This run uses the IHP SG13G2 PDK with a modified .lib file. The gates' delay, capacitance and power values were changed, so the results differ from those of the original IHP SG13G2. The other PDK files (.lef, .gds, wire RC) are unchanged.

===== config.mk =====
export PLATFORM = ihp-sg13g2
export DESIGN_NAME = uart_rx_ctrl
export DESIGN_NICKNAME = d
export VERILOG_FILES = /design/src/rtl/uart_rx_ctrl.sv
export SDC_FILE = /design/constraint.sdc
export NUM_CORES = 1
export LEC_CHECK = 0
export BUFFER_PORTS_ARGS = -buffer_cell sg13g2_buf_2
export CAP_MARGIN = 20
export CORE_MARGIN = 20
export CORE_UTILIZATION = 55
export CTS_BUF_LIST = sg13g2_buf_4 sg13g2_buf_8 sg13g2_buf_16
export DETAILED_ROUTE_END_ITERATION = 10
export LIB_FILES = /design/modified/sg13g2_stdcell_typ_1p20V_25C.lib
export PLACE_DENSITY_LB_ADDON = 0.25
export SYNTH_ARGS = -nofsm -noshare
export SYNTH_HDL_FRONTEND = slang
export SYNTH_SLANG_ARGS = --single-unit
export TNS_END_PERCENT = 1

===== constraint.sdc =====
create_clock -name CLK -period 3.1 [get_ports CLK]
set_input_delay 0.155 -clock CLK [delete_from_list [all_inputs] [get_ports CLK]]
set_output_delay 0.155 -clock CLK [all_outputs]
set_load 0.05 [all_outputs]

===== src/rtl/uart_rx_ctrl.sv =====
// UART receive controller: frame FSM, oversample edge/bit counters, deserializer
// and parity/stop checking, with a glitch filter on the start bit.
module uart_rx_ctrl #(
    parameter int DATA_WIDTH = 8
) (
    input  logic                          CLK,
    input  logic                          RST,
    input  logic                          RX_IN,
    input  logic [4:0]                    prescaler,
    input  logic                          PAR_EN,
    input  logic                          PAR_TYP,
    input  logic                          Sampled_bit,
    output logic                          Data_Sample_EN,
    output logic [4:0]                    Edge_Counter,
    output logic [$clog2(DATA_WIDTH):0]   Bit_Counter,
    output logic [DATA_WIDTH-1:0]         P_DATA,
    output logic                          data_valid,
    output logic                          par_err,
    output logic                          stp_err
);

    localparam int BCW = $clog2(DATA_WIDTH) + 1;
    localparam logic [BCW-1:0] LAST_BIT = BCW'(DATA_WIDTH - 1);

    typedef enum logic [2:0] {IDLE, START, DATA, PARITY, STOP} state_t;

    state_t                state_q, state_d;
    logic [4:0]            edge_q, edge_d;
    logic [4:0]            p_q, p_d;
    logic [BCW-1:0]        bit_cnt_q, bit_cnt_d;
    logic [DATA_WIDTH-1:0] shift_q, shift_d;
    logic [DATA_WIDTH-1:0] pdata_q, pdata_d;
    logic                  bit_r_q, bit_r_d;
    logic                  valid_q, valid_d;
    logic                  par_err_q, par_err_d;
    logic                  stp_err_q, stp_err_d;

    logic [4:0] dec_edge;
    logic [4:0] last_edge;
    logic       boundary;
    logic       at_dec;

    // Decision edge is the first edge where the sampler's 3-sample vote is complete.
    assign dec_edge  = (p_q == 5'd4) ? 5'd2 : ((p_q >> 1) + 5'd2);
    assign last_edge = p_q - 5'd1;
    assign boundary  = (edge_q == last_edge);
    assign at_dec    = (edge_q == dec_edge);

    always_comb begin
        state_d   = state_q;
        edge_d    = edge_q;
        p_d       = p_q;
        bit_cnt_d = bit_cnt_q;
        shift_d   = shift_q;
        pdata_d   = pdata_q;
        bit_r_d   = bit_r_q;
        valid_d   = 1'b0;
        par_err_d = par_err_q;
        stp_err_d = stp_err_q;

        if (state_q != IDLE) begin
            edge_d = boundary ? 5'd0 : edge_q + 5'd1;
            if (at_dec) bit_r_d = Sampled_bit;
        end

        case (state_q)
            IDLE: begin
                edge_d    = 5'd0;
                bit_cnt_d = '0;
                if (!RX_IN) begin
                    state_d   = START;
                    p_d       = prescaler;
                    par_err_d = 1'b0;
                    stp_err_d = 1'b0;
                end
            end
            START: begin
                if (at_dec && Sampled_bit) begin
                    state_d = IDLE;
                    edge_d  = 5'd0;
                end else if (boundary) begin
                    state_d   = DATA;
                    bit_cnt_d = '0;
                end
            end
            DATA: begin
                if (boundary) begin
                    shift_d = {bit_r_q, shift_q[DATA_WIDTH-1:1]};
                    if (bit_cnt_q == LAST_BIT) begin
                        bit_cnt_d = '0;
                        state_d   = PAR_EN ? PARITY : STOP;
                    end else begin
                        bit_cnt_d = bit_cnt_q + 1'b1;
                    end
                end
            end
            PARITY: begin
                if (boundary) begin
                    par_err_d = bit_r_q ^ (^shift_q) ^ PAR_TYP;
                    state_d   = STOP;
                end
            end
            STOP: begin
                if (boundary) begin
                    stp_err_d = ~bit_r_q;
                    if (bit_r_q && !par_err_q) begin
                        pdata_d = shift_q;
                        valid_d = 1'b1;
                    end
                    state_d = IDLE;
                end
            end
            default: state_d = IDLE;
        endcase
    end

    always_ff @(posedge CLK or negedge RST) begin
        if (!RST) begin
            state_q   <= IDLE;
            edge_q    <= '0;
            p_q       <= '0;
            bit_cnt_q <= '0;
            shift_q   <= '0;
            pdata_q   <= '0;
            bit_r_q   <= 1'b0;
            valid_q   <= 1'b0;
            par_err_q <= 1'b0;
            stp_err_q <= 1'b0;
        end else begin
            state_q   <= state_d;
            edge_q    <= edge_d;
            p_q       <= p_d;
            bit_cnt_q <= bit_cnt_d;
            shift_q   <= shift_d;
            pdata_q   <= pdata_d;
            bit_r_q   <= bit_r_d;
            valid_q   <= valid_d;
            par_err_q <= par_err_d;
            stp_err_q <= stp_err_d;
        end
    end

    assign Data_Sample_EN = (state_q != IDLE);
    assign Edge_Counter   = edge_q;
    assign Bit_Counter    = bit_cnt_q;
    assign P_DATA         = pdata_q;
    assign data_valid     = valid_q;
    assign par_err        = par_err_q;
    assign stp_err        = stp_err_q;

endmodule


===== ihp-sg13g2_excerpts/config.mk =====
# Some lines of ihp-sg13g2/config.mk
# The design's config.mk overrides what is set with ?=.
export DONT_USE_CELLS += \
sg13g2_lgcp_1 \
sg13g2_sighold \
sg13g2_slgcp_1 \
sg13g2_dfrbp_2
export IO_PLACER_V ?= Metal2
export IO_PLACER_H ?= Metal3
export MIN_ROUTING_LAYER    ?= Metal2
export MAX_ROUTING_LAYER    ?= Metal5

===== ihp-sg13g2_excerpts/tech.lef =====
# Some lines of ihp-sg13g2/lef/sg13g2_tech.lef
LAYER Metal1
  TYPE ROUTING ;
  DIRECTION HORIZONTAL ;
  PITCH 0.42 ;
  WIDTH 0.16 ;
END Metal1
LAYER Metal2
  TYPE ROUTING ;
  DIRECTION VERTICAL ;
  PITCH 0.48 ;
  WIDTH 0.20 ;
END Metal2
LAYER Metal3
  TYPE ROUTING ;
  DIRECTION HORIZONTAL ;
  PITCH 0.42 ;
  WIDTH 0.20 ;
END Metal3
LAYER Metal4
  TYPE ROUTING ;
  DIRECTION VERTICAL ;
  PITCH 0.48 ;
  WIDTH 0.20 ;
END Metal4
LAYER Metal5
  TYPE ROUTING ;
  DIRECTION HORIZONTAL ;
  PITCH 0.42 ;
  WIDTH 0.20 ;
END Metal5
# Some lines of ihp-sg13g2/lef/sg13g2_stdcell.lef
SITE CoreSite
  CLASS CORE ;
  SIZE 0.48 BY 3.78 ;
END CoreSite

===== ihp-sg13g2_excerpts/setRC.tcl =====
# Some lines of ihp-sg13g2/setRC.tcl
# Resistance in kohm and capacitance in pF, per um of wire. Final timing uses extracted values instead.
set_layer_rc -layer Metal2 -resistance 2.53519E-03 -capacitance 1.69121E-04
set_layer_rc -layer Metal3 -resistance 1.54329E-03 -capacitance 1.82832E-04
set_layer_rc -layer Metal4 -resistance 6.31424E-04 -capacitance 1.66454E-04
set_layer_rc -layer Metal5 -resistance 6.84051E-04 -capacitance 8.57431E-05
set_wire_rc -signal -resistance 2.07259E-03 -capacitance 1.73072E-04
set_wire_rc -clock -resistance 2.48603E-03 -capacitance 1.44812E-04

===== ihp-sg13g2_excerpts/modified/cells.lib =====
/* modified .lib: these are not the original PDK's values */
/* Excerpt of the modified library that the flow read. Cells: for some kinds of gate, the type with
   the most instances after synthesis (run 1). It also covers part of the worst setup path after
   layout (run 1). Delay tables are given for some arcs of that path, cut to the rows and columns
   near its slews and loads. Where several tables fit an arc's edges, the slowest sets its delay;
   tables that set no delay on this path are left out. The other tables are samples, cut to their
   first index points. Other cells, attributes and tables are omitted. */
/* /design/modified/sg13g2_stdcell_typ_1p20V_25C.lib (modified) */
library (sg13g2_stdcell_typ_1p20V_25C) {
  delay_model : table_lookup;
  capacitive_load_unit (1,pf);
  leakage_power_unit : "1pW";
  time_unit : "1ns";
  voltage_unit : "1V";
  nom_voltage : 1.2;
  power_lut_template (POWER_7x7ds1) {
    variable_1 : input_transition_time;
    variable_2 : total_output_net_capacitance;
  }
  lu_table_template (TIMING_DELAY_7x7ds1) {
    variable_1 : input_net_transition;
    variable_2 : total_output_net_capacitance;
  }
  power_lut_template (passive_POWER_7x1ds1) {
    variable_1 : input_transition_time;
  }
  cell (sg13g2_a221oi_1) {
    area : 14.5152;
    pin (Y) {
      direction : "output";
      function : "!((A1*A2)+(B1*B2)+C1)";
      timing () {
        related_pin : "A2";
        timing_sense : negative_unate;
        timing_type : combinational;
        when : "(A1 * !B1 * !B2 * !C1)";
        cell_fall (TIMING_DELAY_7x7ds1) {
          index_1 ("0.0186, 0.0966, 0.174");
          index_2 ("0.001, 0.0234");
          values ( \
            "0.0529945, 0.149102", \
            "0.0848577, 0.184955", \
            "0.107591, 0.217032" \
          );
        }
      }
    }
    pin (A1) {
      direction : "input";
      capacitance : 0.00326321;
    }
    pin (A2) {
      direction : "input";
      capacitance : 0.00330272;
    }
    pin (B1) {
      direction : "input";
      capacitance : 0.00321698;
    }
    pin (B2) {
      direction : "input";
      capacitance : 0.00332265;
    }
    pin (C1) {
      direction : "input";
      capacitance : 0.00314149;
    }
  }
  cell (sg13g2_a22oi_1) {
    area : 10.8486;
    cell_leakage_power : 102.76;
    pin (Y) {
      direction : "output";
      function : "!((A1*A2)+(B1*B2))";
    }
    pin (A1) {
      direction : "input";
      capacitance : 0.00341397;
    }
    pin (A2) {
      direction : "input";
      capacitance : 0.00340526;
    }
    pin (B1) {
      direction : "input";
      capacitance : 0.00334166;
    }
    pin (B2) {
      direction : "input";
      capacitance : 0.00331693;
    }
  }
  cell (sg13g2_and2_1) {
    area : 9.072;
    cell_leakage_power : 89.4465;
    pin (X) {
      direction : "output";
      function : "(A*B)";
      timing () {
        related_pin : "A";
        timing_sense : positive_unate;
        timing_type : combinational;
        cell_rise (TIMING_DELAY_7x7ds1) {
          index_1 ("0.0186, 0.0966");
          index_2 ("0.001, 0.0234, 0.039");
          values ( \
            "0.0921535, 0.187764, 0.248511", \
            "0.136897, 0.233861, 0.294502" \
          );
        }
      }
    }
    pin (A) {
      direction : "input";
      capacitance : 0.00315277;
    }
    pin (B) {
      direction : "input";
      capacitance : 0.00314479;
    }
  }
  cell (sg13g2_buf_1) {
    area : 7.2576;
    cell_leakage_power : 56.2617;
    pin (X) {
      direction : "output";
      function : "A";
      timing () {
        related_pin : "A";
        timing_sense : positive_unate;
        timing_type : combinational;
        cell_rise (TIMING_DELAY_7x7ds1) {
          index_1 ("0.0966, 0.174, 0.3294");
          index_2 ("0.0234, 0.039, 0.0648");
          values ( \
            "0.249211, 0.322101, 0.442032", \
            "0.285201, 0.357953, 0.478086", \
            "0.338516, 0.411131, 0.530721" \
          );
        }
      }
    }
    pin (A) {
      direction : "input";
      capacitance : 0.002535;
    }
  }
  cell (sg13g2_dfrbpq_1) {
    area : 48.9888;
    cell_leakage_power : 229.732;
    pin (Q) {
      direction : "output";
      function : "IQ";
      timing () {
        related_pin : "CLK";
        timing_sense : non_unate;
        timing_type : rising_edge;
        cell_rise (TIMING_DELAY_7x7ds1) {
          index_1 ("0.0186, 0.0966");
          index_2 ("0.0234, 0.039");
          values ( \
            "0.327903, 0.392011", \
            "0.384359, 0.448638" \
          );
        }
      }
    }
    pin (CLK) {
      direction : "input";
      capacitance : 0.00293586;
      internal_power () {
        rise_power (passive_POWER_7x1ds1) {
          index_1 ("0.0186, 0.0966, 0.174");
          values ( \
            "0.0114887, 0.0110869, 0.0111144" \
          );
        }
      }
    }
    pin (D) {
      direction : "input";
      capacitance : 0.0015048;
    }
    pin (RESET_B) {
      direction : "input";
      capacitance : 0.00539186;
    }
    ff (IQ,IQN) {
      clear : "RESET_B'";
      clocked_on : "CLK";
      next_state : "D";
    }
  }
  cell (sg13g2_inv_1) {
    area : 5.4432;
    cell_leakage_power : 28.3514;
    pin (Y) {
      direction : "output";
      function : "!(A)";
      timing () {
        related_pin : "A";
        timing_sense : negative_unate;
        timing_type : combinational;
        cell_rise (TIMING_DELAY_7x7ds1) {
          index_1 ("0.0186, 0.0966, 0.174");
          index_2 ("0.001, 0.0234, 0.039");
          values ( \
            "0.0275567, 0.113762, 0.171704", \
            "0.0533768, 0.170688, 0.230938", \
            "0.0662755, 0.21578, 0.283058" \
          );
        }
      }
    }
    pin (A) {
      direction : "input";
      capacitance : 0.00278143;
    }
  }
  cell (sg13g2_mux2_1) {
    area : 18.144;
    cell_leakage_power : 93.6088;
    pin (X) {
      direction : "output";
      function : "(!S*A0)+(S*A1)";
      timing () {
        related_pin : "S";
        timing_sense : negative_unate;
        timing_type : combinational;
        when : "(A0 * !A1)";
        cell_fall (TIMING_DELAY_7x7ds1) {
          index_1 ("0.3294, 0.6408, 1.263");
          index_2 ("0.001, 0.0234");
          values ( \
            "0.212593, 0.275275", \
            "0.254996, 0.317701", \
            "0.313726, 0.377113" \
          );
        }
      }
      internal_power () {
        related_pin : "S";
        rise_power (POWER_7x7ds1) {
          index_1 ("0.0186, 0.0966, 0.174");
          index_2 ("0.001, 0.0234, 0.039");
          values ( \
            "0.0127982, 0.0133349, 0.0133737", \
            "0.0126695, 0.0131789, 0.0132612", \
            "0.0126255, 0.0130351, 0.0131219" \
          );
        }
      }
    }
    pin (A0) {
      direction : "input";
      capacitance : 0.0035591;
    }
    pin (A1) {
      direction : "input";
      capacitance : 0.0036923;
    }
    pin (S) {
      direction : "input";
      capacitance : 0.0064644;
    }
  }
  cell (sg13g2_nand2_1) {
    area : 7.2576;
    cell_leakage_power : 33.3107;
    pin (Y) {
      direction : "output";
      function : "!(A*B)";
      timing () {
        related_pin : "A";
        timing_sense : negative_unate;
        timing_type : combinational;
        cell_rise (TIMING_DELAY_7x7ds1) {
          index_1 ("0.0186, 0.0966, 0.174");
          index_2 ("0.001, 0.0234");
          values ( \
            "0.0274888, 0.105101", \
            "0.0528838, 0.156711", \
            "0.065557, 0.197603" \
          );
        }
      }
    }
    pin (A) {
      direction : "input";
      capacitance : 0.00279935;
    }
    pin (B) {
      direction : "input";
      capacitance : 0.00288878;
    }
  }
  cell (sg13g2_nor2_1) {
    area : 7.2576;
    cell_leakage_power : 58.8757;
    pin (Y) {
      direction : "output";
      function : "!(A+B)";
    }
    pin (A) {
      direction : "input";
      capacitance : 0.00392248;
    }
    pin (B) {
      direction : "input";
      capacitance : 0.00376559;
    }
  }
  cell (sg13g2_nor4_2) {
    area : 21.7728;
    pin (Y) {
      direction : "output";
      function : "!(A+B+C+D)";
      timing () {
        related_pin : "C";
        timing_sense : negative_unate;
        timing_type : combinational;
        cell_rise (TIMING_DELAY_7x7ds1) {
          index_1 ("0.0966, 0.174, 0.3294");
          index_2 ("0.001, 0.0468");
          values ( \
            "0.170444, 0.581091", \
            "0.193998, 0.617037", \
            "0.227782, 0.689874" \
          );
        }
      }
    }
    pin (A) {
      direction : "input";
      capacitance : 0.00742896;
    }
    pin (B) {
      direction : "input";
      capacitance : 0.00737514;
    }
    pin (C) {
      direction : "input";
      capacitance : 0.00731696;
    }
    pin (D) {
      direction : "input";
      capacitance : 0.00713882;
    }
  }
  cell (sg13g2_o21ai_1) {
    area : 9.072;
    cell_leakage_power : 45.5904;
    pin (Y) {
      direction : "output";
      function : "!((A1+A2)*B1)";
      timing () {
        related_pin : "A1";
        timing_sense : negative_unate;
        timing_type : combinational;
        cell_rise (TIMING_DELAY_7x7ds1) {
          index_1 ("0.0186, 0.0966");
          index_2 ("0.001, 0.0234");
          values ( \
            "0.102936, 0.344386", \
            "0.146836, 0.394289" \
          );
        }
      }
    }
    pin (A1) {
      direction : "input";
      capacitance : 0.00458531;
    }
    pin (A2) {
      direction : "input";
      capacitance : 0.00454322;
    }
    pin (B1) {
      direction : "input";
      capacitance : 0.0043651;
    }
  }
  cell (sg13g2_or2_1) {
    area : 9.072;
    cell_leakage_power : 79.2775;
    pin (X) {
      direction : "output";
      function : "(A+B)";
      timing () {
        related_pin : "A";
        timing_sense : positive_unate;
        timing_type : combinational;
        cell_fall (TIMING_DELAY_7x7ds1) {
          index_1 ("0.0186, 0.0966, 0.174");
          index_2 ("0.0234, 0.039");
          values ( \
            "0.135343, 0.166327", \
            "0.1613, 0.192311", \
            "0.180383, 0.211633" \
          );
        }
      }
    }
    pin (A) {
      direction : "input";
      capacitance : 0.00254281;
    }
    pin (B) {
      direction : "input";
      capacitance : 0.00236603;
    }
  }
  cell (sg13g2_xnor2_1) {
    area : 14.5152;
    cell_leakage_power : 146.075;
    pin (Y) {
      direction : "output";
      function : "!(A^B)";
      timing () {
        related_pin : "A";
        timing_sense : non_unate;
        timing_type : combinational;
        cell_rise (TIMING_DELAY_7x7ds1) {
          index_1 ("0.174, 0.3294");
          index_2 ("0.001, 0.0234");
          values ( \
            "0.100038, 0.248831", \
            "0.123099, 0.298467" \
          );
        }
      }
      internal_power () {
        related_pin : "B";
        rise_power (POWER_7x7ds1) {
          index_1 ("0.0186, 0.0966, 0.174");
          index_2 ("0.001, 0.0234");
          values ( \
            "0.00668191, 0.00665414", \
            "0.00639867, 0.0065311", \
            "0.00640336, 0.00654281" \
          );
        }
      }
    }
    pin (A) {
      direction : "input";
      capacitance : 0.00708346;
    }
    pin (B) {
      direction : "input";
      capacitance : 0.00641127;
    }
  }
}

The following results are with the modified .lib, not the original.
; ---- Word level (Yosys, flattened, before mapping)
; Index checks and enable logic that the tools add are counted.
[word_totals]
regBits = 37
in_bits = 11
elab_cells = 78
[op_classes]
n_addsub = 4
n_eq_ne = 16
n_mux = 27
n_bitwise = 4
n_reduce_logical = 17
[ops]
columns = cell, n
row1 = 3-bit two-way mux, 8
row2 = 5-bit two-way mux, 4
row3 = 4-bit two-way mux, 4
row4 = 3-bit one-hot mux with 5 select lines, 1
row5 = 2-bit != test (second input constant), 7
row6 = 4-bit one-hot mux with 3 select lines, 1
row7 = 5-bit == test, 2
row8 = 5-bit one-hot mux with 2 select lines, 1
row9 = 3-bit AND reduction, 3
row10 = 8-bit XOR reduction, 1
row11 = 3-bit by 2-bit == test with 1-bit output (second input constant), 2
row12 = 1-bit two-way mux, 6
row13 = 2-bit AND reduction, 3
row14 = 6-bit AND reduction, 1
row15 = 3-bit nonzero test, 2
row16 = 4-bit by 2-bit adder with 5-bit output (second input constant), 1
row17 = 5-bit by 1-bit adder with 5-bit output (second input constant), 1
row18 = 5-bit by 3-bit == test with 1-bit output (second input constant), 1
row19 = 5-bit by 1-bit subtractor with 5-bit output (second input constant), 1
row20 = 4-bit by 1-bit adder with 4-bit output (second input constant), 1
row21 = 4-bit by 3-bit == test with 1-bit output (second input constant), 1
row22 = 1-bit one-hot mux with 2 select lines, 2
row23 = 4-bit AND reduction, 1
row24 = 2-bit nonzero test, 2
row25 = 8 further kinds, 11

; ---- Longest topological paths before layout
; Gate-level depths: netlist (run 1).
[logic_depth]
word_depth = 6
mapped_depth = 9
ltp_nobuf = 7

; ---- Worst setup path before layout (run 1)
; OpenSTA, ideal clock, no wires.
[synth_timing]
path_type = reg2reg
from = reg edge_q[4], in the netlist Edge_Counter[4]
to = reg valid_q, in the netlist data_valid
setup_ps = 466
t_arrival_ps = 1970
slack_ps = 664
path_stages_with_launch = 7
n_path_buf = 1
path_cell_list = dfrbpq_1 > xnor2_1 > nor2b_1 > a221oi_1 > or2_1 > buf_8 > nor4_2
[synth_via]
elab_chain_len = 3
[synth_rtl]
columns = element, line
row1 = "start, declared", 28  ; logic [4:0] edge_q, edge_d;
row2 = "start signal, assigned", 131  ; edge_q <= edge_d;
row3 = 5-bit == test, 46  ; assign boundary = (edge_q == last_edge);
row4 = 1-bit two-way mux, 104  ; if (boundary) begin
row5 = 1-bit two-way mux, 66  ; case (state_q)
row6 = via valid_d, 34  ; logic valid_q, valid_d;
row7 = "end signal, assigned", 137  ; valid_q <= valid_d;
row8 = "end, declared", 34
; The timed path passes the listed nets, and every way through them passes these cells.
; A chain may end at the register's enable or synchronous reset.

; ---- Worst setup path in the final report (run 1)
[layout_timing]
from = reg p_q[4]
to = reg pdata_q[6], in the netlist P_DATA[6]
[layout_via]
elab_chain_len = 3
[layout_rtl]
columns = element, line
row1 = "start, declared", 29  ; logic [4:0] p_q, p_d;
row2 = "start signal, assigned", 132  ; p_q <= p_d;
row3 = 5-bit by 1-bit subtractor with 5-bit output, 45  ; assign last_edge = p_q - 5'd1;
row4 = 5-bit == test, 46
row5 = 3-bit AND reduction (no source line), --
row6 = "end signal, assigned", 135  ; pdata_q <= pdata_d;
row7 = "end, declared", 32  ; logic [DATA_WIDTH-1:0] pdata_q, pdata_d;
; No other way between the ends.

; ---- Use of the excerpt's cells after synthesis (run 1)
[synth_cells_by_type]
columns = lib_cell, n, area_um2
row1 = dfrbpq_1, 37, 1812.6
row2 = mux2_1, 26, 471.7
row3 = xnor2_1, 19, 275.8
row4 = nor2_1, 17, 123.4
row5 = o21ai_1, 8, 72.6
row6 = nand2_1, 8, 58.1
row7 = inv_1, 7, 38.1
row8 = and2_1, 5, 45.4
row9 = a22oi_1, 3, 32.5
row10 = a221oi_1, 2, 29.0
row11 = or2_1, 2, 18.1
row12 = buf_1, 2, 14.5
row13 = nor4_2, 1, 21.8
row14 = other types (17), 44, 480.8
row15 = total, 181, 3494.4

; ---- Worst setup path after layout (run 1), arc by arc
; With extracted wires. A load is pins plus wire; the timer also models wire resistance, so a delay can differ from the table's value at that load.
[layout_path_start]
path_type = reg2reg
launch_clk_at_ns = 0.4154
[layout_arcs]
columns = lib_cell, arc, edges, input_wire_delay_ns, input_transition_ns, fanout, load_pF, arc_delay_ns, t_out_ns
row1 = dfrbpq_1, CLK->Q, rise->rise, 0.0000, 0.0690, 6, 0.0352, 0.4128, 0.8282
row2 = xnor2_1, A->Y, rise->rise, 0.0001, 0.2190, 3, 0.0161, 0.2123, 1.0406
row3 = nor2b_1, B_N->Y, rise->rise, 0.0001, 0.1803, 1, 0.0063, 0.2357, 1.2764
row4 = a221oi_1, A2->Y, rise->fall, 0.0000, 0.1363, 4, 0.0219, 0.1942, 1.4706
row5 = or2_1, A->X, fall->fall, 0.0003, 0.1643, 6, 0.0388, 0.2082, 1.6791
row6 = nor4_2, C->Y, fall->rise, 0.0010, 0.1128, 2, 0.0130, 0.2837, 1.9638
row7 = buf_1, A->X, rise->rise, 0.0002, 0.2601, 8, 0.0586, 0.4778, 2.4417
row8 = mux2_1, S->X, rise->fall, 0.0015, 0.4064, 1, 0.0039, 0.2311, 2.6743
[layout_capture]
t_arrival_ns = 2.6744
required_ns = 3.3607
slack_ns = 0.6863

The following results are with the modified .lib, not the original.
==> results of run 1 <==
-- metal layers --
| layer | vias up | wire [um] |
|---|---|---|
| Metal2 | 675 | 3270 |
| Metal1 | 773 | - |
| Metal5 | - | 0 |
| Metal4 | 0 | 214 |
| Metal3 | 50 | 2500 |
-- cells in the final DEF, fill, tap and decap left out, types with 2 or more instances in the layout --
cell type and n:
nor2_1 17, inv_1 10, nor2b_1 7, buf_1 9, and2_1 5, nand3_1 2, or2_1 2, xnor2_1 19
buf_4 9, o21ai_1 8, nand3b_1 2, nand4_1 5, dfrbpq_1 37, a21o_1 2, a21oi_1 3, nor4_1 3
mux2_1 26, nor3_1 7, buf_2 31, a22oi_1 3, nand2_1 8, nand2b_1 3, a221oi_1 2, xor2_1 3
dlygate4sd3_1 7
-- cell type report --
class	instances	area, sq um
fillers	295	1930
flip-flops and latches	37	1810
multi-input cells	132	1590
repair buffers	47	461
clock buffers	9	131
inverters	8	45.4
clock inverters	3	16.3
-- how the worst max path moves through the flow --
| stage | start | end | slack, ps | cells past startpoint |
|---|---|---|---|---|
| 2_1_floorplan | Edge_Counter[4] | data_valid | 660 | 6 |
| 3_3_place_gp | p_q[2] | P_DATA[6] | 790 | 7 |
| 3_5_place_dp | p_q[4] | P_DATA[6] | 690 | 7 |
| 4_1_cts | Edge_Counter[1] | P_DATA[6] | 680 | 7 |
| 5_1_grt | p_q[1] | Edge_Counter[2] | 470 | 7 |
| 6_report | p_q[4] | P_DATA[6] | 690 | 7 |
-- timing repair --
action | in CTS | in global routing
gates resized for setup | 0 | 0
hold buffers | 6 | 1
hold endpoints to repair | 6 | 1
-- sequential cells by signal, indices dropped and copies added, names as in the netlist --
signal        count
state_q           3
Edge_Counter      5
shift_q           8
par_err           1
bit_r_q           1
stp_err           1
data_valid        1
p_q               5
P_DATA            8
Bit_Counter       4
-- cell families (layout without fill, tap and decap cells) --
group,count (synthesis),in the layout,share of synthesized area
and+or+nand+nor,65,65,0.169
xor gates and xnor gates,22,22,0.0914
DFF,37,37,0.519
AOI/OAI and AO/OA,18,18,0.0534
buffers and inverters,12,67,0.0265
muxes,27,27,0.141
-- per-stage QoR --
stage          instance area [sq um]  total power, uW
6_report                        4060             1630
5_1_grt                         4060             1720
4_1_cts                         4040             1640
3_5_place_dp                    3790             1430
3_3_place_gp                    3790             1400
2_1_floorplan                   3490             1310
-- where the power goes --
group          switching [uW]  internal, uW
clock                     113          94.0
sequential                111           795
combinational             285           236
total                     510          1130
==> impl_results.md, run 1 <==
- Status: finished clean
- Setup ws final: just under 700 ps
- Post-synth top area share: 0.519
- Worst Path Buf+Inv: 1
- CP delay by family, top: simple AND/OR/NAND/NOR gates
- First-pass DRT Iterations: 4
- Syn avg cell area: around 19 sq um
- Slowest CP cell: buf_1
- Die Wd: about 120 um
- Cells after Synth: approximately 180
- Clk root buf: buf_4
- # rows: 20
- Antenna violations before repair: 0
- Mapped Nets: roughly 190
- Primary FF master, synth: dfrbpq_1
- Max-cap viol count: 0
- Placed Instances: roughly 220
- Tap cells: 0
- Top cells by count, synth: dfrbpq_1 (37), mux2_1 (26), xnor2_1 (19)
- Nets: between 200 and 250
- Worst hold-check slack: roughly 85 ps
- Clk slew on worst S/H paths: about 70 ps
- Period utilisation layout: 0.779
- CTS tree: done
- Inserted Diodes: 0
- I/O pin total: 32
- HP Class: in2async
- Final hold viol count: 0
- Slowest cell delay on critical path: roughly 480 ps
- Final Util: 0.677
- Max Buffers Root-to-Sink: 2
- Die footprint: about 0.014 sq mm
- Slew Limit Fails: 0
- Worst slew pin tran: approximately 550 ps
- GR Util Metal4: 0
- Dpl ws: about 700 ps
- Final TNS setup: 0 ps
- RSZ-0062 raised after global routing: false
- Worst path arrival time: between 2000 and 3000 ps
- Starting DRT DRC Count: 85
- Setup CP Type: reg2reg
- Non-Filler Instances: 236
- Synth area leaders: dfrbpq_1 (52%), mux2_1 (13%), xnor2_1 (7.9%)
- Die Span Y: 120 um
- Max transition margin: 0.782
- Share of cells above drive strength 1: 0.191
- Via total after detailed routing: about 1,500
- Worst-Skew Late Latency: approximately 420 ps
- Number of synthesized register bits: 37
- VDD IR-drop max: 1.99 mV
- Post-CTS setup buffers: 0
- TritonCTS Buffers: 9
- Max FO, Critical Path: 8
- H-tree Lvls: 3
- Crit path time final: approximately 2400 ps
- Reg2Reg Depth: 7
- Pwr dens: 403 mW/mm^2
- Grt ovf: 0
- Synth warn: 1
- Worst Path Required: ~3400 ps
- Vias/cell: 6.35
- Initial Utilization: 0.584
- Clk_skew: 7.91 ps
- Endpoints failing setup: 0
- Final wirelength: 5.98 mm
- Placer congestion estimate: approximately 0.50
- Max Fclk: ~410 MHz
- Sink Count: 37
- Post-DR wirelength/cell: 25.3 um
- IO buf count: 31
- Metal3 Use GR: 0.0949
- Worst path cell trace: xnor2_1, nor2b_1, a221oi_1, or2_1, nor4_2, buf_1, mux2_1
- First-pass GRT wire length: around 9.8 mm
- Max-fanout violation count: 0
- R2r endpoint: P_DATA[6]
- CP startpoint kind: flip-flop
- Yosys top cell by area: dfrbpq_1
- Leak pwr: ~0.064 uW
- Residual DRC: 0
- Total track usage: 0.0631
- Seq/Total Area, Yosys: 0.519
- Routing usage on Metal2: 0.167
- Cell area after synthesis: roughly 0.0035 sq mm
- Reg2Reg Setup Slack: about 700 ps
- Netlist cell types: 30
- Most frequent cell after synthesis: dfrbpq_1
- Vias in the first global route: between 1,500 and 2,000
- Layout Area Growth over Synthesis: 16.0%
- Launch point of the worst reg-to-reg path: p_q[4]
- Busiest grt layer: Metal2
- Dpl hpwl: 4.59 mm
- Routed Antenna Nets: 0
- Pin count of the biggest net entering global routing: 9
- Core area: between 0.005 and 0.006 sq mm
- Critical Path Sink Type: flip-flop
Note: power is estimated with default switching activity, not from simulation.
==> run 2: changes to the inputs <==
--- a/config.mk
+++ b/config.mk
@@ -8,7 +8,7 @@
 export BUFFER_PORTS_ARGS = -buffer_cell sg13g2_buf_2
 export CAP_MARGIN = 20
 export CORE_MARGIN = 20
-export CORE_UTILIZATION = 55
+export CORE_UTILIZATION = 51
 export CTS_BUF_LIST = sg13g2_buf_4 sg13g2_buf_8 sg13g2_buf_16
 export DETAILED_ROUTE_END_ITERATION = 10
 export LIB_FILES = /design/modified/sg13g2_stdcell_typ_1p20V_25C.lib
==> constraint.sdc (replaced) <==
create_clock -name CLK -period 2.17 [get_ports CLK]
set_input_delay 0.1085 -clock CLK [delete_from_list [all_inputs] [get_ports CLK]]
set_output_delay 0.1085 -clock CLK [all_outputs]
set_load 0.05 [all_outputs]
The following results are with the modified .lib, not the original.
==> run 2 against run 1 <==
Effect of this change: count of clock-buffer cells in the layout stayed put; flip-flop and latch count is the same; wire length fell by 2.3%; design area up 4.0%; first-iteration DRC count fell by 45%; core utilization is 3.4 points lower; critical path depth rose by 2; final cell count increased by 6.4%; largest power group unchanged; highest routed layer unchanged.
==> impl_results.md, run 2 (synthesis results as in run 1) <==
- Clk network pwr share: 0.132
- Nets: around 260
- Layout Area Growth over Synthesis: 20.7%
- Max transition margin: 0.779
- CTS tree: done
- First-pass GRT wire length: 9.61 mm
- Clk slew on worst S/H paths: 80 ps
- Psw: ~740 uW
- Non-Filler Instances: 251
- Residual DRC: 0
- CP startpoint kind: flip-flop
- Worst path arrival time: 2360 ps
- Inserted Diodes: 0
- Core area: 0.00655 sq mm
- R2r endpoint: Bit_Counter[3]
- Max FO, Critical Path: 7
- First-pass DRT Iterations: 4
- Crit path time final: between 2000 and 2500 ps
- Die Span Y: ~120 um
- H-tree Lvls: 3
- Leak pwr: between 0.07 and 0.08 uW
- Routed Antenna Nets: 0
- Status: finished clean
- Initial Utilization: 0.533
- Vias in the first global route: roughly 1,600
- Slowest cell delay on critical path: between 300 and 400 ps
- Clk root buf: buf_4
- VDD IR-drop max: 5.05 mV
- Commonest non-fill, non-tap cell in the layout: buf_2
- Dpl ws: -49.7 ps
- Placer congestion estimate: 0.504
- Placed Instances: 225
- TritonCTS Buffers: 9
- Max-fanout violation count: 0
- Sequential power share: 0.537
- # rows: 21
- Grt ovf: 0
- Worst-Skew Late Latency: between 400 and 500 ps
- Die footprint: roughly 0.015 sq mm
- Post-DR wirelength/cell: about 23 um
- Worst path cell trace: nor3_2, nor2_1, a221oi_1, buf_2, nor3_2, a221oi_1, buf_1, a21oi_1, nor2b_1
- Slew Limit Fails: 0
- Dpl hpwl: approximately 4.4 mm
- Wl on Metal2: 3.30 mm
- Final wirelength: roughly 5.8 mm
- Final hold viol count: 0
- HP Class: in2async
- Setup CP Type: reg2reg
- Antenna violations before repair: 0
- Internal power: about 1700 uW
- Via total after detailed routing: 1,463
- Pwr dens: roughly 570 mW/mm^2
- Max Fclk: between 400 and 500 MHz
- DR WL Metal3: 2.46 mm
- Sw frac: 0.307
- Final TNS setup: 0 ps
- Total track usage: 0.0570
- Share of cells above drive strength 1: 0.239
- Combinational share of power: 0.331
- Pin count of the biggest net entering global routing: 9
- Launch point of the worst reg-to-reg path: p_q[2]
- Clk_skew: just over 9 ps
- Setup ws final: 56.4 ps
- Critical Path Sink Type: flip-flop
- Period utilisation layout: 0.974
- Detail Route Metal4 WL: 83 um
- Max-cap viol count: 0
- Starting DRT DRC Count: 47
- CP delay by family, top: compound AO/OA/AOI/OAI gates
- Slowest CP cell: dfrbpq_2
- Vias/cell: between 5 and 6
- Max Buffers Root-to-Sink: 2
- Reg2Reg Depth: 9
- Worst Path Buf+Inv: 2
- Worst slew pin tran: 554 ps
- Worst hold-check slack: between 70 and 80 ps
- Reg2Reg Setup Slack: 60 ps
- Worst Path Required: between 2000 and 2500 ps
- Most frequent cells in the layout: buf_2 (35), dfrbpq_1 (29), mux2_1 (26)
- RSZ-0062 raised after global routing: true
- Sink Count: 37
- Tap cells: 0
- IO buf count: 31
- Die Wd: 123 um
- Endpoints failing setup: 0
- I/O pin total: 32
[run 2: cell types whose count changed in the layout (fill, tap and decap cells not counted), sizes merged]
cell  previous run  this run
buf             49        60
inv             11        15
[run 2: cell type report]
class,count,area [sq um]
Inverter,8,45.4
Clock buffer,9,131
Multi-Input combinational cell,132,1600
Fill cell,329,2340
Timing Repair Buffer,58,581
Sequential cell,37,1830
Clock inverter,7,38.1
[run 2: timing repair]
item                                   in CTS  in global routing
hold buffers                                7                  0
setup endpoints to repair                   6                 19
pin swaps                                   2                  4
resized for setup                           0                  5
endpoints found under the hold margin       7                  0
setup buffers                               1                  2
[run 2: power groups by stage]
stage | Combinational [uW] | Clock (uW) | Sequential, uW
global placement | 741 | 0 | 1300
CTS | 779 | 326 | 1280
global route | 862 | 361 | 1290
floorplan | 527 | 0 | 1360
finish | 792 | 316 | 1280
detailed placement | 763 | 0 | 1300
[run 2: per-layer routing]
metal,share of wire,GRT usage
Metal4,0.014,0
Metal2,0.57,0.151
Metal5,0,0
Metal3,0.42,0.0856
[run 2: metrics by stage]
| stage | total power (uW) | utilization | instance area, sq um |
|---|---|---|---|
| after floorplan | 1880 | - | 3500 |
| after global placement | 2040 | 0.595 | 3900 |
| after detailed placement | 2060 | 0.595 | 3900 |
| after CTS | 2380 | 0.639 | 4190 |
| after global routing | 2520 | 0.644 | 4220 |
| final | 2390 | 0.644 | 4220 |
[run 2: worst max-delay path by stage]
stage                          startpoint               to  slack (ps)  cells after the start
after floorplan           Edge_Counter[4]       data_valid        -110                      6
final                              p_q[2]   Bit_Counter[3]          60                      9
after CTS                          p_q[2]   Bit_Counter[1]         0.3                      8
after global placement             p_q[1]  Edge_Counter[2]          10                      7
after global routing               p_q[3]       state_q[2]        -120                      7
after detailed placement           p_q[1]  Edge_Counter[3]         -50                      7
